`config.mk`:
```
export PLATFORM = asap7
export DESIGN_NAME = cpu_control_unit
export DESIGN_NICKNAME = d
export VERILOG_FILES = /design/src/rtl/cpu_control_unit_pkg.sv /design/src/rtl/cpu_control_unit_mem_watchdog.sv /design/src/rtl/cpu_control_unit.sv
export SDC_FILE = /design/constraint.sdc
export NUM_CORES = 1
export LEC_CHECK = 0
export BUFFER_PORTS_ARGS = -buffer_cell BUFx2_ASAP7_75t_R
export CORE_MARGIN = 1.5
export CORE_UTILIZATION = 40
export CORNER = WC
export CTS_BUF_LIST = BUFx4_ASAP7_75t_R
export DETAILED_ROUTE_END_ITERATION = 7
export MAX_ROUTING_LAYER = M5
export PLACE_DENSITY = 0.61
export SYNTH_ARGS = -nofsm -noshare
export SYNTH_HDL_FRONTEND = slang
export SYNTH_SLANG_ARGS = --single-unit
```
`constraint.sdc`:
```
# times in ps, capacitances in fF
create_clock -name I_clk -period 410 [get_ports I_clk]
set_clock_uncertainty 10 [all_clocks]
set_input_delay 0 -clock I_clk [delete_from_list [all_inputs] [get_ports I_clk]]
set_output_delay 0 -clock I_clk [all_outputs]
set_load 5 [all_outputs]
```
`src/rtl/cpu_control_unit_pkg.sv`:
```
// Shared encodings for the multi-cycle control unit: sequencer states and memory access modes.
package cpu_control_unit_pkg;

    typedef enum logic [1:0] {
        MEM_NOP   = 2'd0,
        MEM_READ  = 2'd1,
        MEM_WRITE = 2'd2
    } mem_mode_e;

    typedef enum logic [2:0] {
        ST_FETCH     = 3'd0,
        ST_DECODE    = 3'd1,
        ST_REGREAD   = 3'd2,
        ST_EXECUTE   = 3'd3,
        ST_MEMORY    = 3'd4,
        ST_WRITEBACK = 3'd5,
        ST_HALTED    = 3'd6
    } ctrl_state_e;

    // Encoding 3 is undefined and behaves like MEM_NOP.
    function automatic logic is_mem_access(input logic [1:0] mode);
        return (mode == MEM_READ) || (mode == MEM_WRITE);
    endfunction

endpackage

```
`src/rtl/cpu_control_unit_mem_watchdog.sv`:
```
// Memory wait watchdog: counts stalled request cycles, flags expiry combinationally, keeps a sticky fault.
// MEM_TIMEOUT of 0 disables expiry entirely.
module cpu_control_unit_mem_watchdog #(
    parameter int MEM_TIMEOUT   = 255,
    parameter int TIMEOUT_WIDTH = 8
) (
    input  logic I_clk,
    input  logic I_reset,
    input  logic I_clear,
    input  logic I_waiting,
    output logic O_expire,
    output logic O_fault
);
    localparam bit                     WD_EN    = (MEM_TIMEOUT != 0);
    localparam logic [TIMEOUT_WIDTH-1:0] LIMIT_M1 = TIMEOUT_WIDTH'(MEM_TIMEOUT - 1);

    logic [TIMEOUT_WIDTH-1:0] count_q, count_d;
    logic                     fault_q, fault_d;

    always_comb begin
        count_d  = count_q;
        O_expire = WD_EN && I_waiting && (count_q == LIMIT_M1);
        if (I_clear) begin
            count_d = '0;
        end else if (I_waiting) begin
            count_d = count_q + TIMEOUT_WIDTH'(1);
        end
        fault_d = fault_q | O_expire;
    end

    always_ff @(posedge I_clk) begin
        if (I_reset) begin
            count_q <= '0;
            fault_q <= 1'b0;
        end else begin
            count_q <= count_d;
            fault_q <= fault_d;
        end
    end

    assign O_fault = fault_q;

endmodule

```
`src/rtl/cpu_control_unit.sv`:
```
// Multi-cycle sequencer FETCH..WRITEBACK with memory watchdog; outputs decode the state register.
// Optional CTRL_PERF_COUNT_EN adds retired-instruction and active-cycle counters.
module cpu_control_unit
    import cpu_control_unit_pkg::*;
#(
    parameter int MEM_TIMEOUT   = 255,
    parameter int TIMEOUT_WIDTH = 8
) (
    input  logic        I_clk,
    input  logic        I_reset,
    input  logic        I_mem_ready,
    input  logic        I_halt,
    input  logic [1:0]  I_alu_memory_mode,
    input  logic        I_alu_write_rD,
    input  logic        I_alu_write_pc,
    output logic        O_decode_en,
    output logic        O_regread_en,
    output logic        O_alu_en,
    output logic        O_mem_request,
    output logic [1:0]  O_mem_mode,
    output logic        O_mem_is_fetch,
    output logic        O_regfile_write_en,
    output logic        O_pc_write_en,
    output logic        O_pc_increment,
    output logic        O_halted,
`ifdef CTRL_PERF_COUNT_EN
    output logic [15:0] O_retired,
    output logic [31:0] O_cycles,
`endif
    output logic        O_fault
);
    ctrl_state_e state_q, state_d;
    logic        wd_clear, wd_waiting, wd_expire, wd_fault;

    assign wd_waiting = O_mem_request & ~I_mem_ready;
    assign wd_clear   = (state_q != ST_FETCH) && (state_q != ST_MEMORY);

    cpu_control_unit_mem_watchdog #(
        .MEM_TIMEOUT   (MEM_TIMEOUT),
        .TIMEOUT_WIDTH (TIMEOUT_WIDTH)
    ) u_mem_watchdog (
        .I_clk     (I_clk),
        .I_reset   (I_reset),
        .I_clear   (wd_clear),
        .I_waiting (wd_waiting),
        .O_expire  (wd_expire),
        .O_fault   (wd_fault)
    );

    always_comb begin
        state_d            = state_q;
        O_decode_en        = 1'b0;
        O_regread_en       = 1'b0;
        O_alu_en           = 1'b0;
        O_mem_request      = 1'b0;
        O_mem_mode         = MEM_NOP;
        O_mem_is_fetch     = 1'b0;
        O_regfile_write_en = 1'b0;
        O_pc_write_en      = 1'b0;
        O_pc_increment     = 1'b0;
        O_halted           = 1'b0;
        // Ready takes priority over expiry when both land on the same cycle.
        if (!I_reset) begin
            case (state_q)
                ST_FETCH: begin
                    O_mem_request  = 1'b1;
                    O_mem_mode     = MEM_READ;
                    O_mem_is_fetch = 1'b1;
                    if (I_mem_ready)    state_d = ST_DECODE;
                    else if (wd_expire) state_d = ST_HALTED;
                end
                ST_DECODE: begin
                    O_decode_en = 1'b1;
                    state_d     = ST_REGREAD;
                end
                ST_REGREAD: begin
                    O_regread_en = 1'b1;
                    state_d      = I_halt ? ST_HALTED : ST_EXECUTE;
                end
                ST_EXECUTE: begin
                    O_alu_en = 1'b1;
                    state_d  = ST_MEMORY;
                end
                ST_MEMORY: begin
                    if (!is_mem_access(I_alu_memory_mode)) begin
                        state_d = ST_WRITEBACK;
                    end else begin
                        O_mem_request = 1'b1;
                        O_mem_mode    = I_alu_memory_mode;
                        if (I_mem_ready)    state_d = ST_WRITEBACK;
                        else if (wd_expire) state_d = ST_HALTED;
                    end
                end
                ST_WRITEBACK: begin
                    O_regfile_write_en = I_alu_write_rD;
                    O_pc_write_en      = I_alu_write_pc;
                    O_pc_increment     = ~I_alu_write_pc;
                    state_d            = ST_FETCH;
                end
                default: begin
                    O_halted = 1'b1;
                end
            endcase
        end
    end

    always_ff @(posedge I_clk) begin
        if (I_reset) state_q <= ST_FETCH;
        else         state_q <= state_d;
    end

    assign O_fault = wd_fault & ~I_reset;

`ifdef CTRL_PERF_COUNT_EN
    logic [15:0] retired_q, retired_d;
    logic [31:0] cycles_q, cycles_d;

    always_comb begin
        retired_d = retired_q + 16'((state_q == ST_WRITEBACK) ? 1 : 0);
        cycles_d  = cycles_q  + 32'((state_q != ST_HALTED) ? 1 : 0);
    end

    always_ff @(posedge I_clk) begin
        if (I_reset) begin
            retired_q <= '0;
            cycles_q  <= '0;
        end else begin
            retired_q <= retired_d;
            cycles_q  <= cycles_d;
        end
    end

    assign O_retired = I_reset ? 16'd0 : retired_q;
    assign O_cycles  = I_reset ? 32'd0 : cycles_q;
`endif

endmodule

```
### Word level (Yosys, flattened, before mapping)

Index checks and enable logic that the tools add are counted.

* add/subtract/negate cells: 1
* multiplexer cells: 28
* reductions and logical operators: 8
* bitwise logic cells: 6
* equal/unequal tests: 9

Operators by type and width (count)
* 1-bit 2-to-1 mux: 18
* 3-bit one-hot mux with 6 select lines: 1
* 3-bit 2-to-1 mux: 5
* 8-bit by 1-bit adder with 8-bit output (second input constant): 1
* 8-bit equality test (second input constant): 1
* 3-bit by 2-bit equality test with 1-bit output (second input constant): 2
* 3-bit equality test (second input constant): 2
* 6-bit nonzero test: 1
* 6-bit OR reduction: 1
* 2-bit 2-to-1 mux: 2
* 2-bit one-hot mux with 2 select lines: 1
* 3-bit by 1-bit equality test with 1-bit output (second input constant): 1
* 3-bit zero test: 1
* 3-bit != test (second input constant): 1
* 1-bit inverter: 3
* 3-bit nonzero test: 1
* 1-bit bitwise AND: 2
* 2-bit by 1-bit equality test with 1-bit output (second input constant): 1
* 2-bit equality test (second input constant): 1
* 1-bit logical AND: 2
* 1-bit one-hot mux with 2 select lines: 1
* 2-bit OR reduction: 1
* 1-bit logical OR: 1
* 1-bit OR: 1

* flip-flop bits (word level): 12
* output and inout bits: 12

### Logic depth before layout (Yosys ltp)

Gate-level depths: netlist (run 1).

* depth after elaboration: 11
* depth in mapped cells: 5

### Cells and area by module

Synthesis (run 1) repeated with hierarchy kept, for this count alone.

* cells, all modules: 91
* area total of the unflattened synthesis: 11.358 um2

Modules (own cells, without submodules)
* cpu_control_unit_mem_watchdog: sequential area each 2.624 um2, area an instance 5.847 um2, cells each 42, instances 1
* cpu_control_unit: sequential area each 0.875 um2, area an instance 5.511 um2, cells each 49, instances 1

### Least setup slack after synthesis (run 1)

No wires, ideal clock.

* path type: register to register
* from: reg u_mem_watchdog.count_q[4]
* to: reg state_q[2]
* cell stages (with the launch flop): 5
* setup slack: 101.3 ps
* path buffers: 0
* period minus slack after synthesis: 308.7 ps
* arrival time: 270.5 ps
* path through: DFFHQNx1 -> NOR3x1 -> AND4x1 -> AND5x1 -> OA21x2

* longest elaborated chain between the ends: 6
* elaborated cells between the ends (all ways): 7

RTL lines
* from (decl): RTL line cpu_control_unit_mem_watchdog.sv:17 `logic [TIMEOUT_WIDTH-1:0] count_q, count_d;`
* from (signal assigned): RTL line cpu_control_unit_mem_watchdog.sv:36 `count_q <= count_d;`
* 8-bit equality test *: RTL line cpu_control_unit_mem_watchdog.sv:22 `O_expire = WD_EN && I_waiting && (count_q == LIMIT_M1);`
* 1-bit logical AND *: RTL line cpu_control_unit_mem_watchdog.sv:22
* 3-bit 2-to-1 mux *
* 3-bit 2-to-1 mux (2 in series)
* 3-bit one-hot mux with 6 select lines *
* to (signal assigned): RTL line cpu_control_unit.sv:109 `else state_q <= state_d;`
* to (decl): RTL line cpu_control_unit.sv:32 `ctrl_state_e state_q, state_d;`

Mark *: on every way between the ends. The rest lies on a longest branch, timed or not.
A chain may end at the register's enable or synchronous reset.

### Final worst setup path (run 1)

* from: reg state_q[2]
* to: out O_pc_write_en

* longest elaborated chain between the ends: 3

RTL lines
* 3-bit equality test: RTL line cpu_control_unit.sv:64 `case (state_q)`
* 1-bit 2-to-1 mux: RTL line cpu_control_unit.sv:64
* 1-bit 2-to-1 mux: RTL line cpu_control_unit.sv:63 `if (!I_reset) begin`
* to (decl): RTL line cpu_control_unit.sv:23 `output logic O_pc_write_en,`

Every way passes these cells.

==> implementation parameters, run 1 <==
Parameter                              Value

Logic synthesis
  Yosys reg bits    12
  Netlist Area Pre-Place    12.10 µm²
  Synth Flop Type    DFFHQNx1_ASAP7_75t_R
  Synth async-reset ratio    0%
  Dominant cells by area after synthesis    DFFHQNx1_ASAP7_75t_R (29%), OA21x2_ASAP7_75t_R (6.7%), AND3x1_ASAP7_75t_R (5.8%)
  Number of nets produced by synthesis    112
  Most numerous cell in the Yosys netlist    INVx1_ASAP7_75t_R
  Post-synth top area share    about 29%
  Cells after synthesis    104
  Count of warnings emitted by yosys    1
  Syn Area/Cell    between 0.1 and 0.15 µm²
  Cell variety after synth    27
  Post-synth top cells    INVx1_ASAP7_75t_R (16), DFFHQNx1_ASAP7_75t_R (12), AND3x1_ASAP7_75t_R (8), OA21x2_ASAP7_75t_R (8)
  Yosys top cell by area    DFFHQNx1_ASAP7_75t_R
  Sequential share of the synthesized area    28.92%

Critical path
  Most repeated library cell on the critical path    BUFx2_ASAP7_75t_R
  Startpoint type of the worst setup path    register
  Data arrival, critical path    371 ps
  Number of buffer and inverter stages on the critical path    2
  Highest net fanout along the worst path    8
  Crit-path cells    BUFx2, NOR2x1, AND3x1, AND2x2, BUFx2
  Largest stage delay on the critical path    between 100 and 150 ps
  Slowest cell on crit path    DFFHQNx1_ASAP7_75t_R
  Kind of capture point of the worst setup path    primary output
  Worst endpoint required time    ~400 ps
  Classification of the worst setup path    reg -> out
  Family of cells with the greatest summed delay on the critical path    flip-flops

Route
  Detailed-router iteration count before antenna repair    2
  Number of design rule violations left after detail routing    0
  Wire per inst    roughly 1.3 µm
  Via density per instance    5.801
  Drt initial violations    17
  Total length of routed wires    around 220 µm
  Antenna-violating nets left    0
  Routed vias    963

Timing
  Hold Violations, Final    0
  Worst slew margin    71.18%
  Pins over their slew limit    0
  Tightest Pin Transition    92.21 ps
  Share of the cycle needed by the critical path after routing    between 90% and 100%
  Setup WS post-layout    29.41 ps
  Final critical path time including I/O delays and setup    380.6 ps
  Highest clock rate    2.627 GHz
  Final setup TNS    0 ps
  Final worst hold slack    2.351 ps
  Unrepaired setup endpoints after global routing    false
  # setup viols final    0

Layout
  Design area    ~15 µm²
  Share of post-route cells with drive strength above 1    46.88%
  Ant. Diodes    0
  Area overhead of the layout relative to synthesis    23.02%
  Utilization after layout    53.20%
  Final-stage net count    138

Power
  Power per cell area    ~4700 nW/µm²
  Leakage component of the power    around 190 nW
  Largest voltage drop on the vdd net    2225 µV

Floorplanning
  Floorplan row count    19
  Die width    8.500 µm
  Overall die area    72.25 µm²
  Area of the core    27.98 µm²
  Initial cell density of the core    43.25%
  Count of pins on the block boundary    20
  Y dimension of the die    8.500 µm

Placement
  Detailed-placement wirelength estimate    186.5 µm
  Number of port buffers    19
  Instance area at placement    about 14 µm²
  Routability congestion estimate    0.5304
  Setup slack after placement    around 77 ps

GRT
  Pin count of the biggest net entering global routing    12
  Remaining global-route overflow    0
  Global-route wire length before repair    373 µm
  Number of global-route vias before repair    917
  All-Layer GR Usage    5.283%

Worst hold path
  Min-delay worst type    in -> reg

Clock tree
  Inserted Clock Buffers    3
  Clock tree root driver cell    BUFx4_ASAP7_75t_R
  Number of buffers on the longest clock path    2
  Clock Pin Slew Worst Setup and Hold Paths    around 24 ps
  TritonCTS clock tree    done
  H-tree depth reported by CTS    1
  Skew-Pair Late Insertion Delay    68 ps
  Count of clock tree sinks    12

Run
  Number of max-cap violations    0

Outcome
  Run status    finished clean
==> registers in the layout, summed over array words and instances, names as in the netlist <==
register,flops
u_mem_watchdog.count_q,8
state_q,3
u_mem_watchdog.O_fault,1
==> timing repair <==
action	in CTS	in global routing
setup buffers	0	0
setup endpoints to repair	0	2
endpoints found under the hold margin	4	0
hold buffers	3	0
resized for setup	0	1
==> metrics by stage <==
stage | total power, mW | cells
global placement | 0.05242 | 160
detailed placement | 0.05238 | 160
global route | 0.07286 | 166
floorplan | 0.04836 | 104
finish | 0.07029 | 166
CTS | 0.07063 | 166
==> layer usage <==
metal / vias up / GRT usage, % / wire length (µm)
M3: 54 / 6.759 / 93
M1: 402 / - / -
M4: 14 / 1.995 / 22
M5: 0 / 1.789 / 12
M7: - / - / 0
M6: 0 / - / 0
M2: 493 / 9.516 / 95
==> where the power goes <==
part | switching, mW | leakage [nW] | total (mW) | internal [mW]
registers | 0.00122 | 31.0 | 0.0306 | 0.0294
clock network | 0.00825 | 4.95 | 0.0185 | 0.0103
logic | 0.0116 | 150 | 0.0211 | 0.00941
total | 0.0210 | 186 | 0.0703 | 0.0491
==> layout by cell type, fill, tap and decap left out, types with 4 or more instances in the layout <==
master | netlist | layout
OR3x1_ASAP7_75t_R | 6 | 6
AND3x1_ASAP7_75t_R | 8 | 7
AND2x2_ASAP7_75t_R | 7 | 7
NOR2x1_ASAP7_75t_R | 6 | 6
BUFx2_ASAP7_75t_R | 1 | 26
INVx1_ASAP7_75t_R | 16 | 16
AND4x1_ASAP7_75t_R | 5 | 5
OA21x2_ASAP7_75t_R | 8 | 8
AO21x1_ASAP7_75t_R | 7 | 7
OR2x2_ASAP7_75t_R | 4 | 4
DFFHQNx1_ASAP7_75t_R | 12 | 12
==> area by class of cell <==
class | instances | area (µm²)
Fill cell | 160 | 13.09
Clock buffer | 3 | 0.3062
Tap cell | 38 | 1.108
Timing Repair Buffer | 26 | 1.895
Multi-Input combinational cell | 69 | 7.261
Inverter | 18 | 0.8165
Sequential cell | 12 | 3.499
==> worst reg2reg max path: stages (launching register included) <==
cell and delay (ps):
DFFHQNx1_ASAP7_75t_R 110, NOR3x1_ASAP7_75t_R 34, AND4x1_ASAP7_75t_R 55, AND5x1_ASAP7_75t_R 63, OA21x2_ASAP7_75t_R 33
==> cells by family after synthesis <==
kind of cell,synth area share (%)
compound gates,22.77
xor+xnor,1.446
buf+inv,11.20
flops,28.92
simple gates,35.66
==> final timing paths <==
path / slack [ps] / from / cells after the start / endpoint
max: 29 / state_q[2] / 5 / O_pc_write_en
min: 2 / I_reset / 4 / u_mem_watchdog.O_fault
max reg2reg: 90 / u_mem_watchdog.count_q[4] / 4 / state_q[2]
min reg2reg: 100 / u_mem_watchdog.count_q[2] / 2 / u_mem_watchdog.count_q[2]
(Power assumes the default switching activity.)
==> inputs of run 2 (changes only) <==
Settings changed: ABC_AREA set to 1, PLACE_DENSITY 0.61 to 0.6.
==> implementation parameters, run 2 <==
Parameter                              Value

Critical path
  Kind of capture point of the worst setup path    primary output (unchanged)
  Data arrival, critical path    377 ps (was 371 ps)
  Startpoint type of the worst setup path    register (unchanged)
  End of the worst register-to-register path    u_mem_watchdog.count_q[0] (was state_q[2])
  Crit Reg-Reg Startpoint    state_q[1] (was u_mem_watchdog.count_q[4])
  Highest net fanout along the worst path    4 (was 8)
  Worst endpoint required time    400 ps (about the same)
  Classification of the worst setup path    reg -> out (unchanged)
  R2r setup slk    37 ps (was 90 ps)
  Count of cells along the worst register-to-register path    7 (was 4)

Timing
  # setup viols final    0 (unchanged)
  Highest clock rate    2.586 GHz (was 2.627 GHz)
  Tightest Pin Transition    88.69 ps (was 92.21 ps)
  Unrepaired setup endpoints after global routing    false (unchanged)
  Hold Violations, Final    0 (unchanged)
  Pins over their slew limit    0 (unchanged)
  Final setup TNS    0 ps (unchanged)
  Worst slew margin    72.29% (was 71.18%)
  Final critical path time including I/O delays and setup    386.6 ps (was 380.6 ps)
  Final worst hold slack    4.663 ps (was 2.351 ps)
  Share of the cycle needed by the critical path after routing    94.30% (was 92.83%)

Logic synthesis
  Syn Area/Cell    0.1126 µm² (was 0.1164 µm²)
  Yosys reg bits    12 (unchanged)
  Sequential share of the synthesized area    26.55% (was 28.92%)
  Most numerous cell in the Yosys netlist    INVx1_ASAP7_75t_R (unchanged)
  Synth async-reset ratio    0% (unchanged)
  Dominant cells by area after synthesis    DFFHQNx1_ASAP7_75t_R (27%), NOR2x1_ASAP7_75t_R (11%), NAND2x1_ASAP7_75t_R (6.6%) (was DFFHQNx1_ASAP7_75t_R (29%), OA21x2_ASAP7_75t_R (6.7%), AND3x1_ASAP7_75t_R (5.8%))
  Post-synth top cells    INVx1_ASAP7_75t_R (19), NOR2x1_ASAP7_75t_R (17), DFFHQNx1_ASAP7_75t_R (12), NAND2x1_ASAP7_75t_R (10) (was INVx1_ASAP7_75t_R (16), DFFHQNx1_ASAP7_75t_R (12), AND3x1_ASAP7_75t_R (8), OA21x2_ASAP7_75t_R (8))
  Number of nets produced by synthesis    125 (was 112)
  Yosys top cell by area    DFFHQNx1_ASAP7_75t_R (unchanged)
  Cell variety after synth    20 (was 27)
  Count of warnings emitted by yosys    1 (unchanged)
  Cells after synthesis    117 (was 104)
  Post-synth top area share    26.55% (was 28.92%)
  Synth Flop Type    DFFHQNx1_ASAP7_75t_R (unchanged)
  Netlist Area Pre-Place    13.18 µm² (was 12.10 µm²)

Route
  Detailed-router iteration count before antenna repair    2 (unchanged)
  Via density per instance    5.333 (was 5.801)
  Number of design rule violations left after detail routing    0 (unchanged)
  Drt initial violations    42 (was 17)
  Routed length on M2    106 µm (was 95 µm)
  Wire per inst    1.323 µm (was 1.349 µm)
  Antenna-violating nets left    0 (unchanged)
  Total length of routed wires    246 µm (was 224 µm)
  Routed vias    992 (was 963)
  M3 layer wire length in the routed design    109 µm (was 93 µm)
  Routed wl M4    14 µm (was 22 µm)

Worst hold path
  Worst hold path depth    4 (unchanged)
  Hold_sp    I_mem_ready (was I_reset)
  End point of the worst hold path    u_mem_watchdog.count_q[1] (was u_mem_watchdog.O_fault)
  Min-delay worst type    in -> reg (unchanged)

Clock tree
  Count of clock tree sinks    12 (unchanged)
  Post-CTS sizing    0 (unchanged)
  H-tree depth reported by CTS    1 (unchanged)
  Clock Pin Slew Worst Setup and Hold Paths    27 ps (was 24 ps)
  Skew-Pair Late Insertion Delay    70 ps (was 68 ps)
  Number of buffers on the longest clock path    2 (unchanged)
  Inserted Clock Buffers    3 (unchanged)
  Clock tree root driver cell    BUFx4_ASAP7_75t_R (unchanged)
  TritonCTS clock tree    done (unchanged)
  Post-CTS repair timing setup buffer count    0 (unchanged)

Layout
  Share of post-route cells with drive strength above 1    39.73% (was 46.88%)
  Area overhead of the layout relative to synthesis    24.34% (was 23.02%)
  Most flop-heavy register    u_mem_watchdog.count_q (unchanged)
  Leading cell types in the layout, fill and taps excluded    BUFx2_ASAP7_75t_R (27), INVx1_ASAP7_75t_R (19), NOR2x1_ASAP7_75t_R (17), DFFHQNx1_ASAP7_75t_R (12), NAND2x1_ASAP7_75t_R (10) (was BUFx2_ASAP7_75t_R (26), INVx1_ASAP7_75t_R (16), DFFHQNx1_ASAP7_75t_R (12), OA21x2_ASAP7_75t_R (8))
  Non-Filler Instances    186 (was 166)
  Most common cell after layout, fill and taps aside    BUFx2_ASAP7_75t_R (unchanged)
  Final-layout fill cell count    191 (was 160)
  Ant. Diodes    0 (unchanged)
  Max FFs per register    8 (unchanged)
  Final-stage net count    155 (was 138)
  Utilization after layout    53.02% (was 53.20%)

Placement
  Routability congestion estimate    0.5344 (was 0.5304)
  Total instance count after detailed placement    177 (was 160)
  Number of port buffers    19 (unchanged)
  Detailed-placement wirelength estimate    190.6 µm (was 186.5 µm)

GRT
  Number of global-route vias before repair    974 (was 917)
  Remaining global-route overflow    0 (unchanged)
  All-Layer GR Usage    5.366% (was 5.283%)
  Global-route wire length before repair    404 µm (was 373 µm)
  Pin count of the biggest net entering global routing    11 (was 12)

Floorplanning
  Overall die area    76.39 µm² (was 72.25 µm²)
  Count of pins on the block boundary    20 (unchanged)
  Die width    8.740 µm (was 8.500 µm)
  Y dimension of the die    8.740 µm (was 8.500 µm)
  Initial cell density of the core    42.64% (was 43.25%)
  Floorplan row count    20 (was 19)
  Area of the core    30.91 µm² (was 27.98 µm²)

Power
  Comb power frac    51.3% (was 30.1%)
  Largest voltage drop on the vdd net    3636 µV (was 2225 µV)
  Net load switching power    0.05263 mW (was 0.02104 mW)
  Power per cell area    7247 nW/µm² (was 4721 nW/µm²)
  Post-layout total power    0.1188 mW (was 0.07029 mW)
  Power share of the clock group    17.3% (was 26.4%)
  Internal power    0.06593 mW (was 0.04906 mW)
  Leakage component of the power    207.5 nW (was 186.2 nW)
  Sw frac    44.31% (was 29.94%)
  Register share of total power    31.3% (was 43.6%)

Outcome
  Run status    finished clean (unchanged)

Run
  Number of max-cap violations    0 (unchanged)
[run 2: changes by cell type in the layout (fill, tap and decap cells not counted), moves of 4 or more]
cell	before	now
OR2x2_ASAP7_75t_R	4	0
NOR2x1_ASAP7_75t_R	6	17
NAND2x1_ASAP7_75t_R	3	10
OAI21x1_ASAP7_75t_R	0	7
XOR2x2_ASAP7_75t_R	0	4
AOI21x1_ASAP7_75t_R	0	7
AND3x1_ASAP7_75t_R	7	3
[run 2: critical path, stage by stage, from the launching register on]
cell and delay, ps:
DFFHQNx1_ASAP7_75t_R 107, INVx1_ASAP7_75t_R 56, NOR2x1_ASAP7_75t_R 46, NAND2x1_ASAP7_75t_R 33, NOR2x1_ASAP7_75t_R 19, BUFx2_ASAP7_75t_R 45
[run 2: final cells by class]
cell class	count	area, µm²	area share [%]
timing repair buffer	27	1.968	12.01
clock inverter	1	0.05832	0.3559
sequential	12	3.499	21.35
inverter	21	1.006	6.139
multi-input combinational	82	8.384	51.16
clock buffer	3	0.3062	1.868
tap	40	1.166	7.117
[run 2: cell families after synthesis]
| group | count (synthesis) | synth area share (%) |
|---|---|---|
| xor+xnor | 5 | 6.084 |
| flops | 12 | 26.55 |
| simple gates | 50 | 35.62 |
| buf+inv | 23 | 9.845 |
| compound gates | 27 | 21.90 |
[run 2: how the worst max path moves through the flow]
stage,from,to,cells after the start
global placement,state_q[1],u_mem_watchdog.count_q[0],7
global route,state_q[1],O_decode_en,5
CTS,state_q[1],O_decode_en,5
detailed placement,state_q[1],u_mem_watchdog.count_q[0],7
finish,state_q[1],O_decode_en,5
floorplan,state_q[1],u_mem_watchdog.count_q[0],7
[run 2: layer usage]
metal	vias to the layer above	part of all wire (%)	global-route usage (%)
M1	428	-	-
M2	507	43	9.365
M3	41	44	7.117
M4	16	5.7	1.543
M5	0	6.1	2.296
M6	0	0	-
M7	-	0	-
[run 2: power groups by stage]
stage | logic (mW) | registers (mW) | clock network (mW)
after floorplan | 0.0508 | 0.0378 | 0
after global placement | 0.0603 | 0.0382 | 0
after detailed placement | 0.0603 | 0.0382 | 0
after CTS | 0.0612 | 0.0372 | 0.0210
after global routing | 0.0640 | 0.0375 | 0.0218
final | 0.0610 | 0.0372 | 0.0206
[run 2: stage by stage]
stage	worst slack, ps	instance area (µm²)
2_1_floorplan	30.77	13.18
3_3_place_gp	43.71	15.66
3_5_place_dp	33.09	15.66
4_1_cts	24.61	16.39
5_1_grt	7.436	16.39
6_report	23.36	16.39
[run 2: what timing repair did]
action                                  in CTS  in global routing
hold endpoints to repair                     5                  0
hold buffers                                 5                  0
endpoints found under the setup margin       0                  0
==> inputs of run 3 (changes only) <==
--- a/config.mk
+++ b/config.mk
@@ -7,5 +7,5 @@
 export LEC_CHECK = 0
 export ABC_AREA = 1
-export BUFFER_PORTS_ARGS = -buffer_cell BUFx2_ASAP7_75t_R
+export BUFFER_PORTS_ARGS = -buffer_cell BUFx3_ASAP7_75t_R
 export CORE_MARGIN = 1.5
 export CORE_UTILIZATION = 40
@@ -18,2 +18,3 @@
 export SYNTH_HDL_FRONTEND = slang
 export SYNTH_SLANG_ARGS = --single-unit
+export TNS_END_PERCENT = 50
==> constraint.sdc (replaced) <==
# times in ps, capacitances in fF
create_clock -name I_clk -period 410 [get_ports I_clk]
set_clock_uncertainty 10 [all_clocks]
set_input_delay 20.5 -clock I_clk [delete_from_list [all_inputs] [get_ports I_clk]]
set_output_delay 20.5 -clock I_clk [all_outputs]
set_load 5 [all_outputs]
==> implementation parameters, run 3 (same netlist as run 2, synthesis figures left out) <==
Parameter                              Value

Outcome
  Run status    finished clean (unchanged)

Floorplanning
  Overall die area    76.39 µm² (unchanged)
  Area of the core    30.91 µm² (unchanged)
  Floorplan row count    20 (unchanged)
  Y dimension of the die    8.740 µm (unchanged)
  Initial cell density of the core    42.64% (unchanged)
  Count of pins on the block boundary    20 (unchanged)
  Die width    8.740 µm (unchanged)

Clock tree
  H-tree depth reported by CTS    1 (unchanged)
  Clock tree root driver cell    BUFx4_ASAP7_75t_R (unchanged)
  Clock Pin Slew Worst Setup and Hold Paths    28 ps (was 27 ps)
  Skew-Pair Late Insertion Delay    70 ps (about the same)
  Count of clock tree sinks    12 (unchanged)
  Number of buffers on the longest clock path    2 (unchanged)
  TritonCTS clock tree    done (unchanged)
  Post-CTS repair timing setup buffer count    0 (unchanged)
  Inserted Clock Buffers    3 (unchanged)

Timing
  Final critical path time including I/O delays and setup    393.0 ps (was 386.6 ps)
  Share of the cycle needed by the critical path after routing    95.85% (was 94.30%)
  Hold Violations, Final    0 (unchanged)
  Tightest Pin Transition    89.00 ps (was 88.69 ps)
  Final setup TNS    0 ps (unchanged)
  Highest clock rate    2.545 GHz (was 2.586 GHz)
  Worst slew margin    72.19% (was 72.29%)
  Pins over their slew limit    0 (unchanged)
  # setup viols final    0 (unchanged)
  Unrepaired setup endpoints after global routing    false (unchanged)

Placement
  Number of port buffers    19 (unchanged)
  Detailed-placement wirelength estimate    196.3 µm (was 190.6 µm)
  Instance area at placement    15.94 µm² (was 15.66 µm²)
  Routability congestion estimate    0.5340 (was 0.5344)

Power
  Power per cell area    7371 nW/µm² (was 7247 nW/µm²)
  Leakage component of the power    222.6 nW (was 207.5 nW)
  Largest voltage drop on the vdd net    3461 µV (was 3636 µV)

Layout
  Leading cell types in the layout, fill and taps excluded    BUFx3_ASAP7_75t_R (20), INVx1_ASAP7_75t_R (18), NOR2x1_ASAP7_75t_R (17), DFFHQNx1_ASAP7_75t_R (12), NAND2x1_ASAP7_75t_R (10) (was BUFx2_ASAP7_75t_R (27), INVx1_ASAP7_75t_R (19), NOR2x1_ASAP7_75t_R (17), DFFHQNx1_ASAP7_75t_R (12), NAND2x1_ASAP7_75t_R (10))
  Most flop-heavy register    u_mem_watchdog.count_q (unchanged)
  Share of post-route cells with drive strength above 1    40.00% (was 39.73%)
  Max FFs per register    8 (unchanged)
  Most common cell after layout, fill and taps aside    BUFx3_ASAP7_75t_R (was BUFx2_ASAP7_75t_R)
  Design area    16.62 µm² (was 16.39 µm²)
  Final-stage net count    154 (was 155)
  Ant. Diodes    0 (unchanged)
  Area overhead of the layout relative to synthesis    26.11% (was 24.34%)

Critical path
  Family of cells with the greatest summed delay on the critical path    flip-flops (unchanged)
  Slowest cell on crit path    DFFHQNx1_ASAP7_75t_R (unchanged)
  Classification of the worst setup path    reg -> out (unchanged)
  Highest net fanout along the worst path    8 (was 4)
  Kind of capture point of the worst setup path    primary output (unchanged)
  Startpoint type of the worst setup path    register (unchanged)
  Crit-path cells    NAND2x2, NOR2x2, BUFx3, AND2x2, BUFx3 (was INVx1, NOR2x1, NAND2x1, NOR2x1, BUFx2)
  R2r setup slk    30 ps (was 37 ps)
  Largest stage delay on the critical path    112 ps (was 107 ps)
  Number of buffer and inverter stages on the critical path    2 (unchanged)
  Most repeated library cell on the critical path    BUFx3_ASAP7_75t_R (was NOR2x1_ASAP7_75t_R)
  Data arrival, critical path    362 ps (was 377 ps)
  Worst endpoint required time    380 ps (was 400 ps)

Route
  Total length of routed wires    248 µm (was 246 µm)
  Drt initial violations    13 (was 42)
  Routed vias    975 (was 992)
  Wire per inst    1.341 µm (was 1.323 µm)
  Via density per instance    5.270 (was 5.333)
  Number of design rule violations left after detail routing    0 (unchanged)
  Antenna-violating nets left    0 (unchanged)
  Detailed-router iteration count before antenna repair    2 (unchanged)

GRT
  Global-route wire length before repair    434 µm (was 404 µm)
  Remaining global-route overflow    0 (unchanged)
  Pin count of the biggest net entering global routing    11 (unchanged)
  All-Layer GR Usage    5.598% (was 5.366%)
  Number of global-route vias before repair    998 (was 974)

Worst hold path
  Min-delay worst type    in -> reg (unchanged)

Run
  Number of max-cap violations    0 (unchanged)
[run 3: worst paths after layout]
kind,start,to,cells past startpoint
min,I_halt,state_q[0],4
max reg2reg,state_q[1],u_mem_watchdog.count_q[0],7
min reg2reg,u_mem_watchdog.count_q[1],u_mem_watchdog.count_q[1],1
max,state_q[1],O_mem_mode[0],5
[run 3: tightest hold or removal path, delay by kind of cell]
kind / cells / cell delay (ps)
AOI/OAI and AO/OA: 2 / 46
buffers and inverters: 2 / 44
[run 3: where the power goes]
group | switching, mW | internal (mW)
clock network | 0.0104 | 0.0108
registers | 0.00431 | 0.0331
logic | 0.0395 | 0.0242
[run 3: through the flow]
stage	util, %	instances	setup slack, ps	power, mW	hold slack (ps)
after CTS	53.68	185	6.997	0.1221	7.820
after floorplan	-	117	30.77	0.08863	29.50
after detailed placement	51.56	177	31.80	0.1009	45.61
after global routing	53.77	185	3.451	0.1273	8.850
after global placement	51.56	177	43.39	0.1006	44.35
final	53.77	185	17.01	0.1225	7.423
[run 3: final cells by class]
class / count / area [µm²]
clock inverters: 1 / 0.05832
inverters: 21 / 1.021
multi-input cells: 82 / 8.384
clock buffers: 3 / 0.3062
flip-flops and latches: 12 / 3.499
well taps: 40 / 1.166
fillers: 183 / 14.29
repair buffers: 26 / 2.187
[run 3: what timing repair did]
action | CTS | global route
hold buffers | 4 | 0
endpoints found under the hold margin | 4 | 0
gates resized for setup | 0 | 2
endpoints found under the setup margin | 0 | 5
[run 3: metal layers]
| layer | global-route usage, % | vias up | wire (µm) |
|---|---|---|---|
| M7 | - | - | 0 |
| M6 | - | 0 | 0 |
| M5 | 2.351 | 0 | 15 |
| M4 | 1.702 | 14 | 19 |
| M3 | 7.645 | 50 | 108 |
| M2 | 9.481 | 485 | 106 |
| M1 | - | 426 | - |
